### config.mk
export PLATFORM = asap7
export DESIGN_NAME = disp_rr_switch
export DESIGN_NICKNAME = d
export VERILOG_FILES = /design/src/rtl/disp_pkg.sv /design/src/rtl/disp_fifo_chan.sv /design/src/rtl/disp_rr_switch.sv
export SDC_FILE = /design/constraint.sdc
export NUM_CORES = 1
export LEC_CHECK = 0
export BUFFER_PORTS_ARGS = -buffer_cell BUFx3_ASAP7_75t_R
export CORE_ASPECT_RATIO = 0.9
export CORE_MARGIN = 1
export CORE_UTILIZATION = 45
export CORNER = BC
export DETAILED_ROUTE_END_ITERATION = 12
export GPL_TIMING_DRIVEN = 0
export SLEW_MARGIN = 10
export SYNTH_ARGS = -nofsm -noshare
export SYNTH_HDL_FRONTEND = slang
export SYNTH_SLANG_ARGS = --single-unit
### constraint.sdc
# times in ps, capacitances in fF
create_clock -name clk -period 360 [get_ports clk]
set_input_delay 36 -clock clk [delete_from_list [all_inputs] [get_ports clk]]
set_output_delay 36 -clock clk [all_outputs]
set_load 1 [all_outputs]
### src/rtl/disp_pkg.sv
// Shared constants and width helpers for the disp_rr_switch dispatch block.
package disp_pkg;

    localparam int DEF_DATA_SIZE = 10;
    localparam int DEF_MAIN_SIZE = 8;
    localparam int DEF_CHANNELS  = 4;
    localparam int DEF_DEPTH     = 8;
    localparam int DEF_AF_THRESH = 6;

    // Width of the class field that selects a channel.
    function automatic int sel_width(input int data_size, input int main_size);
        return data_size - main_size;
    endfunction

    // Width of a FIFO read/write pointer.
    function automatic int ptr_width(input int depth);
        return $clog2(depth);
    endfunction

endpackage

### src/rtl/disp_fifo_chan.sv
// Single-clock per-class FIFO with occupancy count and full/empty/almost-full flags.
module disp_fifo_chan
    import disp_pkg::*;
#(
    parameter int WIDTH     = DEF_MAIN_SIZE,
    parameter int DEPTH     = DEF_DEPTH,
    parameter int AF_THRESH = DEF_AF_THRESH
) (
    input  logic                        clk,
    input  logic                        reset,
    input  logic                        push,
    input  logic                        pop,
    input  logic [WIDTH-1:0]            din,
    output logic [WIDTH-1:0]            head,
    output logic [ptr_width(DEPTH):0]   count,
    output logic                        full,
    output logic                        empty,
    output logic                        afull
);

    localparam int PTR_W = ptr_width(DEPTH);
    localparam int CNT_W = PTR_W + 1;

    logic [WIDTH-1:0] mem [DEPTH];
    logic [PTR_W-1:0] wr_ptr;
    logic [PTR_W-1:0] rd_ptr;

    // Write the storage array on an accepted push.
    // NOTE: the array is deliberately not reset; pointers and count alone decide which entries are valid.
    always_ff @(posedge clk) begin
        if (push) begin
            mem[wr_ptr] <= din;
        end
    end

    // Pointer and occupancy bookkeeping; pointers wrap naturally at DEPTH.
    // NOTE: sequential state uses non-blocking assignments so every register samples pre-edge values.
    always_ff @(posedge clk or negedge reset) begin
        if (!reset) begin
            wr_ptr <= '0;
            rd_ptr <= '0;
            count  <= '0;
        end else begin
            if (push) wr_ptr <= wr_ptr + PTR_W'(1);
            if (pop)  rd_ptr <= rd_ptr + PTR_W'(1);
            case ({push, pop})
                2'b10:   count <= count + CNT_W'(1);
                2'b01:   count <= count - CNT_W'(1);
                default: count <= count;
            endcase
        end
    end

    assign head  = mem[rd_ptr];
    assign full  = (count == CNT_W'(DEPTH));
    assign empty = (count == '0);
    assign afull = (count >= CNT_W'(AF_THRESH));

endmodule

### src/rtl/disp_rr_switch.sv
// Class-decoding dispatch switch: per-class FIFOs drained round-robin onto one registered port.
module disp_rr_switch
    import disp_pkg::*;
#(
    parameter int DATA_SIZE = DEF_DATA_SIZE,
    parameter int MAIN_SIZE = DEF_MAIN_SIZE,
    parameter int CHANNELS  = DEF_CHANNELS,
    parameter int DEPTH     = DEF_DEPTH,
    parameter int AF_THRESH = DEF_AF_THRESH
) (
    input  logic                           clk,
    input  logic                           reset,
    input  logic                           in_valid,
    input  logic [DATA_SIZE-1:0]           in,
    output logic                           in_ready,
    output logic                           out_valid,
    input  logic                           out_ready,
    output logic [MAIN_SIZE-1:0]           out,
    output logic [DATA_SIZE-MAIN_SIZE-1:0] out_ch,
    output logic [CHANNELS-1:0]            pause,
    output logic [CHANNELS-1:0]            empty,
    output logic                           Error
);

    localparam int SEL_W = sel_width(DATA_SIZE, MAIN_SIZE);
    localparam int CNT_W = ptr_width(DEPTH) + 1;

    logic [SEL_W-1:0]     sel;
    logic [SEL_W-1:0]     last;
    logic [SEL_W-1:0]     grant;
    logic                 grant_valid;
    logic                 load_en;
    logic [CHANNELS-1:0]  full;
    logic [CHANNELS-1:0]  busy;
    logic [CHANNELS-1:0]  push_en;
    logic [CHANNELS-1:0]  pop_en;
    logic [MAIN_SIZE-1:0] head  [CHANNELS];
    logic [CNT_W-1:0]     count [CHANNELS];

    assign sel      = in[DATA_SIZE-1:MAIN_SIZE];
    assign in_ready = ~full[sel];
    assign load_en  = ~out_valid | out_ready;

    for (genvar i = 0; i < CHANNELS; i++) begin : g_chan
        assign push_en[i] = in_valid && in_ready && (sel == SEL_W'(i));
        assign pop_en[i]  = load_en && grant_valid && (grant == SEL_W'(i));
        assign busy[i]    = (count[i] != '0);

        disp_fifo_chan #(
            .WIDTH     (MAIN_SIZE),
            .DEPTH     (DEPTH),
            .AF_THRESH (AF_THRESH)
        ) u_fifo (
            .clk   (clk),
            .reset (reset),
            .push  (push_en[i]),
            .pop   (pop_en[i]),
            .din   (in[MAIN_SIZE-1:0]),
            .head  (head[i]),
            .count (count[i]),
            .full  (full[i]),
            .empty (empty[i]),
            .afull (pause[i])
        );
    end

    // Round-robin grant: first non-empty channel after the last one served.
    // NOTE: defaults come first so every path assigns every output and no latch is inferred.
    always_comb begin
        logic [SEL_W-1:0] idx;
        grant       = last;
        grant_valid = 1'b0;
        idx         = '0;
        for (int k = 1; k <= CHANNELS; k++) begin
            idx = last + SEL_W'(k);
            if (!grant_valid && busy[idx]) begin
                grant       = idx;
                grant_valid = 1'b1;
            end
        end
    end

    // Output register: reload from the granted FIFO whenever the held word is free to move.
    always_ff @(posedge clk or negedge reset) begin
        if (!reset) begin
            out       <= '0;
            out_ch    <= '0;
            out_valid <= 1'b0;
            last      <= SEL_W'(CHANNELS - 1);
        end else if (load_en) begin
            if (grant_valid) begin
                out       <= head[grant];
                out_ch    <= grant;
                out_valid <= 1'b1;
                last      <= grant;
            end else begin
                out_valid <= 1'b0;
            end
        end
    end

    // Sticky overflow flag: set when a presented word cannot be accepted.
    always_ff @(posedge clk or negedge reset) begin
        if (!reset) begin
            Error <= 1'b0;
        end else if (in_valid && !in_ready) begin
            Error <= 1'b1;
        end
    end

endmodule
==> results of run 1 <==
per-stage QoR:
stage          instances  hold WS, ps  utilization (%)  power (mW)
5_1_grt             2108         3.58             49.1        7.89
6_report            2108         2.14             49.1        7.66
3_3_place_gp        2055         37.3             47.4        6.67
3_5_place_dp        2055         37.3             47.4        6.68
2_1_floorplan       1863         10.2                -        6.13
4_1_cts             2107        0.962             49.1        7.66
final cells by class:
| cell class | count | area share, % |
|---|---|---|
| multi-input combinational | 1145 | 45.6 |
| sequential | 310 | 38.2 |
| buffer | 174 | 5.47 |
| inverter | 180 | 3.16 |
| clock buffer | 27 | 2.66 |
| tap | 158 | 1.85 |
| timing repair buffer | 56 | 1.84 |
| tie | 54 | 0.949 |
| clock inverter | 4 | 0.229 |
worst max-delay path: stages (launching register included):
cell and delay (ps):
DFFASRHQNx1 58, AND4x1 23, BUFx6f 14, OR2x2 20
AO21x1 22, NAND3x1 19, BUFx3 24, BUFx3 25
AND3x1 24, FAx1 45, NAND2x1 18, AO21x1 14
AND4x1 22
placed cells by master (no fill, tap or decap), types with 11 or more instances in the layout:
master,n
OR2x2,11
NAND2x1,348
XNOR2x2,16
BUFx2,168
OA21x2,228
BUFx16f,16
AO21x1,106
OAI21x1,14
OR3x1,78
AND4x1,34
DFFASRHQNx1,54
OA211x2,132
AO221x1,17
NOR2x1,62
DFFHQNx1,256
AND3x1,12
TIEHIx1,54
BUFx3,54
OR4x1,42
INVx1,181
sequential cells by signal, summed over array words and instances, names as in the netlist:
signal and count:
g_chan.u_fifo.wr_ptr 12, Error 1, g_chan.u_fifo.mem 256, last 2
g_chan.u_fifo.count 16, out_valid 1, out 8, g_chan.u_fifo.rd_ptr 12
out_ch 2
power by group through the flow:
stage,Clock (mW),Sequential [mW],Combinational [mW]
2_1_floorplan,0,2.91,3.23
3_3_place_gp,0,2.96,3.70
3_5_place_dp,0,2.96,3.72
5_1_grt,1.03,2.96,3.90
4_1_cts,1.00,2.92,3.74
6_report,0.989,2.92,3.75
worst paths after layout:
| kind | startpoint | endpoint | depth (start not counted) |
|---|---|---|---|
| min in group clk | in[6] | g_chan[3].u_fifo.mem[4][6]$_DFFE_PP_ | 4 |
| worst max-delay path | g_chan[3].u_fifo.count[2]$_DFFE_PN0P_ | g_chan[1].u_fifo.count[1]$_DFFE_PN0P_ | 12 |
| worst min-delay path | reset | g_chan[0].u_fifo.rd_ptr[2]$_DFFE_PN0P_ | 3 |
| worst min register to register | Error$_DFFE_PN0P_ | Error$_DFFE_PN0P_ | 1 |
| max in group asynchronous | reset | last[0]$_DFFE_PN1P_ | 3 |
| worst max register to register | g_chan[3].u_fifo.count[2]$_DFFE_PN0P_ | g_chan[1].u_fifo.count[1]$_DFFE_PN0P_ | 12 |
routing by layer:
metal	vias up	wire length, um
M1	6230	-
M2	9399	2470
M3	825	2540
M4	66	455
M5	0	69
M6	0	0
M7	-	0
kinds of logic (layout without fill, tap and decap cells):
kind of cell,count (synthesis),in the layout,share of synthesized area (%)
AND/OR/NAND/NOR,613,613,24.2
XOR/XNOR,20,20,1.41
other,1,54,0.0190
buffers and inverters,354,441,9.33
adder cells (fa/ha/maj),4,4,0.355
AO/OA/AOI/OAI,508,508,23.4
flip-flops,310,310,41.3
==> summary.md, run 1 <==
| Metric | Value |
|---|---|
| Grt M3 use | `20.3%` |
| Most instantiated cells after synthesis | `NAND2x1 (348), DFFHQNx1 (256), OA21x2 (228), INVx1 (180), BUFx2 (143)` |
| # resized after CTS | `0` |
| Fraction of registers with async set/reset | `17.4%` |
| Sw Share | `35.6%` |
| Final #Nets | `1,957` |
| #FFs+latches synth | `310` |
| Crit path time final | `347 ps` |
| Setup slack, reg-to-reg | `13 ps` |
| Top-area cell type share of the netlist area | `32.4%` |
| Proportion of layout cells with a drive suffix above 1 | `34.3%` |
| DRC | `0` |
| Netlist cell types | `39` |
| CTS root buffer | `BUFx8` |
| Tcrit/Tclk final | `96.3%` |
| Placed inst area | `240 um^2` |
| Ys flop type | `DFFHQNx1` |
| Worst Skew | `10.3 ps` |
| I/O pins | `35` |
| Leak pwr | `153 nW` |
| Total setup buffers inserted after CTS | `0` |
| Die height | `23.5 um` |
| Mapped Cells | `1,810` |
| Critical path class | `flop to flop` |
| Setup total negative slack | `0 ps` |
| Synthesized cell area | `230 um^2` |
| Most frequent cell after synthesis | `NAND2x1` |
| Largest net degree at the start of global routing | `52` |
| Status | `finished, final reports clean` |
| Worst min-delay path category | `primary input to async pin` |
| CTS clk-pin slew, worst paths | `16 ps` |
| Fillcell total | `2,634` |
| CTS buffer count | `18` |
| Clk pwr share | `12.9%` |
| Sequential group share of total power | `38.1%` |
| Startpoint Class | `flop` |
| Max Cap Viol | `0` |
| M2 GRT Util | `29.1%` |
| Top cell type by total area after synthesis | `DFFHQNx1` |
| Setup WS pre-CTS | `20.7 ps` |
| CTS tree | `built` |
| CP required | `411 ps` |
| RSZ-0062 raised after global routing | `no` |
| First drt pass iteration count | `4` |
| Top Usage Layer GRT | `M2` |
| Pwr/cell area | `30,800 nW/um^2` |
| Mean Syn Cell Area | `0.127 um^2` |
| Vias in the first global route | `14.1k` |
| Worst vdd ir | `7.91 mV` |
| Internal | `4.93 mW` |
| All-Layer GR Usage | `10.7%` |
| GRT overflow | `0` |
| Hold Fails Final Rpt | `0` |
| GPL Wtd Cong | `0.569` |
| PnR worst setup slack | `13.3 ps` |
| First-pass GRT wire length | `8230 um` |
| PortBufs | `34` |
| Comb pwr share | `49.0%` |
| Ranking of synthesized cells by area | `DFFHQNx1 (32%), NAND2x1 (13%), OA21x2 (10%)` |
| Detail Placement HPWL | `3970 um` |
| Hold_buf cts | `21` |
| Reg area | `95.1 um^2` |
| Critical path endpoint category | `flop` |
| Ys Warns | `1` |
| Final antenna-violating net count | `0` |
| Area taken by multi-input logic gates | `114 um^2` |
| Floorplan core area | `507 um^2` |
| Vias per cell | `7.84` |
| Sequential element share of the synthesized area | `41.3%` |
| Routed wire length | `5530 um` |
| Switch Pwr | `2.73 mW` |
| Htree depth | `1` |
| Layout area overhead | `8.12%` |
| Largest fanout on the critical path | `10` |
| Max-slew violation count | `0` |
| Worst Tran Pin Value | `189 ps` |
| # clock sinks | `310` |
| Final setup fails | `0` |
| M4 Use GR | `2.14%` |
| N_diodes | `0` |
| Routed len/inst | `2.63 um` |
| DR iter-0 viols | `433` |
| Longest Clk Path Bufs | `3` |
| Die X | `25.8 um` |
| Slew HR | `40.8%` |
| Worst skew pair latency | `72 ps` |
| Die Area | `606 um^2` |
| Crit path DAT | `398 ps` |
| Final Instance Area | `249 um^2` |
| Routed vias | `16.5k` |
| Max Freq | `2880 MHz` |
| Initial core utilization | `45.4%` |
| Placement Rows | `79` |
Power figures use the tool's default switching activity.
==> run 2, diff against run 1 <==
Settings changed: CORE_UTILIZATION 45 to 63, PLACE_DENSITY from default to 0.82.
==> summary.md, run 2 (synthesis results as in run 1) <==
| Metric | Value |
|---|---|
| First drt pass iteration count | `4 (unchanged)` |
| Initial core utilization | `64.3% (+19 points)` |
| Reg area | `95.1 um^2 (unchanged)` |
| Most common cell after layout, fill and taps aside | `NAND2x1` |
| Worst vdd ir | `7.87 mV (-0.49%)` |
| Worst min-delay path category | `primary input to flop` |
| Final #Nets | `1,977 (+1.0%)` |
| Biggest register | `g_chan.u_fifo.mem` |
| Htree depth | `2 (+1)` |
| Max Cap Viol | `0 (unchanged)` |
| Dpl cells | `2,029 (-1.3%)` |
| DRC | `0 (unchanged)` |
| Longest Clk Path Bufs | `3 (unchanged)` |
| # resized after CTS | `0 (unchanged)` |
| All-Layer GR Usage | `13.7% (+2.9 points)` |
| Vias in the first global route | `14.6k (+3.1%)` |
| Max-slew violation count | `0 (unchanged)` |
| Tcrit/Tclk final | `96.2% (-0.15 points)` |
| CP max stage delay | `57 ps (about the same)` |
| Startpoint Class | `flop` |
| Slew HR | `72.0% (+31 points)` |
| Crit path time final | `346 ps (-0.525 ps)` |
| RSZ-0062 raised after global routing | `no` |
| Non-filler cells, final | `2,117 (+0.43%)` |
| Placement Rows | `66 (-16%)` |
| Cell Chain, Critical Path | `AND4x1 > BUFx6f > OR3x1 > AO21x1 > NAND3x1 > BUFx3 > BUFx3 > AND3x1 > FAx1 > NAND2x1 > AO21x1 > AND4x1` |
| Fillcell total | `1,848 (-30%)` |
| Worst Tran Pin Value | `89.7 ps (-99.7 ps)` |
| CTS buffer count | `36 (+18)` |
| CTS root buffer | `BUFx4` |
| Comb pwr share | `48.3% (-0.7 points)` |
| GPL Wtd Cong | `0.612 (+7.6%)` |
| Worst Skew | `5.56 ps (-4.72 ps)` |
| Detail Placement HPWL | `3630 um (-8.6%)` |
| Final setup fails | `0 (unchanged)` |
| CTS clk-pin slew, worst paths | `13 ps (-3 ps)` |
| I/O pins | `35 (unchanged)` |
| Setup total negative slack | `0 ps (unchanged)` |
| Slowest-stage cell, CP | `DFFASRHQNx1` |
| N_diodes | `0 (unchanged)` |
| Layout area overhead | `8.63%` |
| Floorplan core area | `358 um^2 (-29%)` |
| Max Freq | `2890 MHz (+0.15%)` |
| Routed len/inst | `2.43 um (-7.5%)` |
| DR iter-0 viols | `421 (-2.8%)` |
| Switch Pwr | `2.71 mW (-0.56%)` |
| Vias per cell | `8.00 (+2.1%)` |
| Largest net degree at the start of global routing | `33 (-37%)` |
| Clk pwr share | `13.8% (+0.9 points)` |
| Sw Share | `35.1% (-0.51 points)` |
| Largest fanout on the critical path | `10 (unchanged)` |
| Worst skew pair latency | `73 ps (about the same)` |
| Status | `finished, final reports clean` |
| # clock sinks | `310 (unchanged)` |
| Sequential group share of total power | `37.9% (-0.2 points)` |
| Max FFs per register | `256 (unchanged)` |
| GRT overflow | `0 (unchanged)` |
| Setup WS pre-CTS | `23.5 ps (+2.78 ps)` |
| Routed vias | `16.9k (+2.6%)` |
| CTS tree | `built` |
| Crit path DAT | `403 ps (+5 ps)` |
| Proportion of layout cells with a drive suffix above 1 | `35.5% (+1.2 points)` |
| Pwr/cell area | `30,900 nW/um^2 (+0.42%)` |
| Critical path endpoint category | `flop` |
| Area taken by multi-input logic gates | `114 um^2 (unchanged)` |
| Routed wire length | `5140 um (-7.1%)` |
| Die Area | `446 um^2 (-26%)` |
| Largest regs | `g_chan.u_fifo.mem (256), g_chan.u_fifo.count (16)` |
| Die X | `22.1 um (-14%)` |
| Final antenna-violating net count | `0 (unchanged)` |
| Commonest non-fill, non-tap cells in the layout | `NAND2x1 (348), DFFHQNx1 (256), OA21x2 (228)` |
| Internal | `5.01 mW (+1.7%)` |
| Hold Fails Final Rpt | `0 (unchanged)` |
| Die height | `20.1 um (-14%)` |
| First-pass GRT wire length | `7820 um (-5.0%)` |
| Leak pwr | `154 nW (+0.47%)` |
| PnR worst setup slack | `13.9 ps (+0.525 ps)` |
| PortBufs | `34 (unchanged)` |
| Critical path class | `flop to flop` |
| CP required | `416 ps (+5 ps)` |
| Total setup buffers inserted after CTS | `0 (unchanged)` |
==> run 2: power groups by stage <==
| stage | Clock [mW] | Sequential [mW] | Combinational (mW) |
|---|---|---|---|
| after detailed placement | 0 | 2.96 | 3.68 |
| after floorplan | 0 | 2.91 | 3.23 |
| final | 1.07 | 2.93 | 3.73 |
| after global routing | 1.11 | 2.96 | 3.86 |
| after CTS | 1.07 | 2.93 | 3.69 |
| after global placement | 0 | 2.96 | 3.64 |
==> run 2: worst paths after layout <==
check	to	slack, ps	start	cells past startpoint
setup / recovery	g_chan[3].u_fifo.count[1]$_DFFE_PN0P_	14	g_chan[1].u_fifo.count[2]$_DFFE_PN0P_	12
hold / removal	Error$_DFFE_PN0P_	4	in[8]	4
setup reg to reg	g_chan[3].u_fifo.count[1]$_DFFE_PN0P_	14	g_chan[1].u_fifo.count[2]$_DFFE_PN0P_	12
hold reg to reg	Error$_DFFE_PN0P_	38	Error$_DFFE_PN0P_	1
max in group asynchronous	g_chan[0].u_fifo.wr_ptr[2]$_DFFE_PN0P_	284	reset	5
min in group asynchronous	out[3]$_DFFE_PN0P_	7	reset	4
==> run 2: area by class of cell <==
cell class,count,area share [%]
buffer,174,5.44
clock buffer,60,3.48
clock inverter,4,0.105
inverter,180,3.15
multi-input combinational,1145,45.4
sequential,310,38.0
tap,132,1.54
tie,54,0.945
timing repair buffer,58,1.89
==> run 2: worst max-delay path: cells and delay by family, from the launching register on <==
family                     cells  cell delay (ps)
AOI/OAI and AO/OA              2               34
adders and majority gates      1               45
buffers and inverters          3               63
DFF                            1               57
and+or+nand+nor                6              126
==> run 2: through the flow <==
step | total power, mW | cell area [um^2] | hold WS (ps) | util (%)
finish | 7.73 | 250 | 3.70 | 69.8
global route | 7.93 | 250 | 0.652 | 69.8
CTS | 7.69 | 250 | 0.914 | 69.8
detailed placement | 6.64 | 239 | 37.3 | 66.8
global placement | 6.60 | 239 | 37.1 | 66.8
floorplan | 6.13 | 232 | 10.2 | -
==> run 2: metal layers <==
metal	global-route usage, %	share of wire, %	routed length [um]
M3	25.8	47	2400
M6	0	0.039	2
M2	36.0	37	1900
M7	0	0	0
M4	3.45	15	755
M5	1.85	1.6	81
==> run 2: what timing repair did <==
action                     4_1_cts  5_1_grt
hold endpoints to repair        69        1
setup endpoints to repair        0        0
hold buffers                    23        1
==> run 3, diff against run 2 <==
Settings changed: CORE_ASPECT_RATIO 0.9 to default, HOLD_SLACK_MARGIN from default to 6.0.
==> summary.md, run 3 (synthesis results as in run 1) <==
| Metric | Value |
|---|---|
| Dpl cells | `2,037 (+0.39%)` |
| Setup slack, reg-to-reg | `15 ps (about the same)` |
| Final Instance Area | `252 um^2 (+0.82%)` |
| Routed wire length | `5100 um (-0.91%)` |
| CTS tree | `built` |
| Final antenna-violating net count | `0 (unchanged)` |
| CTS buffer count | `37 (+2.8%)` |
| Cell Chain, Critical Path | `AND4x1 > BUFx6f > OR2x2 > AO21x1 > NAND3x1 > BUFx3 > BUFx3 > AND3x1 > FAx1 > NAND2x1 > AO21x1 > AND4x1` |
| Critical path endpoint category | `flop` |
| Tcrit/Tclk final | `95.9% (-0.29 points)` |
| PnR worst setup slack | `14.9 ps (+1.04 ps)` |
| Final #Nets | `1,999 (+1.1%)` |
| Layout area overhead | `9.52%` |
| Die Area | `446 um^2 (about the same)` |
| Slew HR | `38.2% (-34 points)` |
| Power after layout | `7.78 mW (+0.69%)` |
| Floorplan core area | `360 um^2 (+0.64%)` |
| GPL Wtd Cong | `0.615 (+0.56%)` |
| Initial core utilization | `63.9% (-0.41 points)` |
| CTS clk-pin slew, worst paths | `12 ps (about the same)` |
| First drt pass iteration count | `7 (+3)` |
| Total setup buffers inserted after CTS | `0 (unchanged)` |
| Biggest register | `g_chan.u_fifo.mem` |
| Placement Rows | `70 (+6.1%)` |
| Pwr/cell area | `30,900 nW/um^2 (-0.13%)` |
| Vias per cell | `7.92 (-1.1%)` |
| Worst skew pair latency | `75 ps (+2 ps)` |
| Final setup fails | `0 (unchanged)` |
| N_diodes | `0 (unchanged)` |
| Worst Tran Pin Value | `198 ps (+108 ps)` |
| Hold Fails Final Rpt | `0 (unchanged)` |
| Die height | `21.1 um (+4.9%)` |
| All-Layer GR Usage | `13.5% (-0.15 points)` |
| Slowest-stage cell, CP | `DFFASRHQNx1` |
| Delay-heaviest family, CP | `simple AND/OR/NAND/NOR gates` |
| # resized after CTS | `0 (unchanged)` |
| I/O pins | `35 (unchanged)` |
| Htree depth | `2 (unchanged)` |
| DR iter-0 viols | `461 (+9.5%)` |
| Detail Placement HPWL | `3600 um (-0.77%)` |
| Vias in the first global route | `14.9k (+2.2%)` |
| Die X | `21.1 um (-4.7%)` |
| Worst Path Buf+Inv | `3 (unchanged)` |
| GRT overflow | `0 (unchanged)` |
| Hold_buf cts | `44 (+91%)` |
| Crit path DAT | `406 ps (+3 ps)` |
| Routed vias | `17.0k (+0.36%)` |
| Crit path time final | `345 ps (-1.04 ps)` |
| RSZ-0062 raised after global routing | `no` |
| First-pass GRT wire length | `7820 um (unchanged)` |
| Routed len/inst | `2.37 um (-2.3%)` |
| Placed inst area | `240 um^2 (about the same)` |
| Largest net degree at the start of global routing | `53 (+61%)` |
| PortBufs | `34 (unchanged)` |
| Setup WS pre-CTS | `24.5 ps (+1.02 ps)` |
| DRC | `0 (unchanged)` |
| Non-filler cells, final | `2,148 (+1.5%)` |
| # clock sinks | `310 (unchanged)` |
| Max FFs per register | `256 (unchanged)` |
| Proportion of layout cells with a drive suffix above 1 | `36.2% (+0.74 points)` |
| Worst Skew | `5.38 ps (-0.179 ps)` |
| Max Cap Viol | `0 (unchanged)` |
| Worst vdd ir | `7.15 mV (-9.1%)` |
| Largest regs | `g_chan.u_fifo.mem (256), g_chan.u_fifo.count (16)` |
| CTS root buffer | `BUFx4` |
| Status | `finished, final reports clean` |
| Commonest non-fill, non-tap cells in the layout | `NAND2x1 (348), DFFHQNx1 (256), OA21x2 (228)` |
| Worst min-delay path category | `primary input to flop` |
| Most common cell after layout, fill and taps aside | `NAND2x1` |
| Startpoint Class | `flop` |
| Longest Clk Path Bufs | `3 (unchanged)` |
| Max-slew violation count | `0 (unchanged)` |
| Setup total negative slack | `0 ps (unchanged)` |
| Leak pwr | `155 nW (+0.86%)` |
| CP max stage delay | `58 ps (about the same)` |
| Critical path class | `flop to flop` |
| CP required | `421 ps (+4 ps)` |
| Max Freq | `2900 MHz (+0.30%)` |
| Largest fanout on the critical path | `10 (unchanged)` |
-- run 3: changes by cell type in the layout (fill, tap and decap cells not counted) --
cell,before,now
BUFx2,177,201
BUFx4f,15,9
BUFx8,34,38
INVx2,0,1
-- run 3: stage by stage --
stage | hold WS [ps] | util [%]
floorplan | 10.2 | -
global placement | 37.3 | 66.5
detailed placement | 37.5 | 66.5
CTS | 6.11 | 69.9
global route | 7.29 | 70.0
finish | 11.7 | 70.0
-- run 3: layout make-up --
class | instances | area, um^2
well taps | 140 | 4.08
multi-input cells | 1145 | 114
clock buffers | 61 | 8.92
plain buffers | 174 | 13.6
flip-flops and latches | 310 | 95.1
tie cells | 54 | 2.36
fillers | 1867 | 108
inverters | 180 | 7.87
clock inverters | 5 | 0.321
repair buffers | 79 | 6.25
-- run 3: worst paths after layout --
check                                                            from  depth (start not counted)                                      to
min in group asynchronous                                       reset                          6                     last[0]$_DFFE_PN1P_
worst max register to register  g_chan[3].u_fifo.count[2]$_DFFE_PN0P_                         12   g_chan[3].u_fifo.count[1]$_DFFE_PN0P_
max in group asynchronous                                       reset                          6  g_chan[0].u_fifo.wr_ptr[2]$_DFFE_PN0P_
worst max-delay path            g_chan[3].u_fifo.count[2]$_DFFE_PN0P_                         12   g_chan[3].u_fifo.count[1]$_DFFE_PN0P_
worst min-delay path                                         in_valid                          4   g_chan[1].u_fifo.count[1]$_DFFE_PN0P_
worst min register to register                  out_ch[0]$_DFFE_PN0P_                          1                   out_ch[0]$_DFFE_PN0P_
-- run 3: layer usage --
| layer | GRT usage (%) | up-vias | wire, um |
|---|---|---|---|
| M7 | 0 | - | 0 |
| M6 | 0 | 0 | 1 |
| M5 | 1.95 | 4 | 84 |
| M4 | 3.50 | 100 | 671 |
| M3 | 27.2 | 1289 | 2480 |
| M2 | 33.3 | 9281 | 1850 |
| M1 | - | 6331 | - |
-- run 3: power by group --
| group | internal [mW] | switching (mW) |
|---|---|---|
| Sequential | 2.41 | 0.517 |
| Clock | 0.615 | 0.474 |
| Combinational | 2.03 | 1.74 |
| Total | 5.05 | 2.73 |
-- run 3: tightest hold or removal path, cell delays in order --
cell	delay [ps]
BUFx3	11
AND2x2	20
AO221x1	19
AND4x1	10
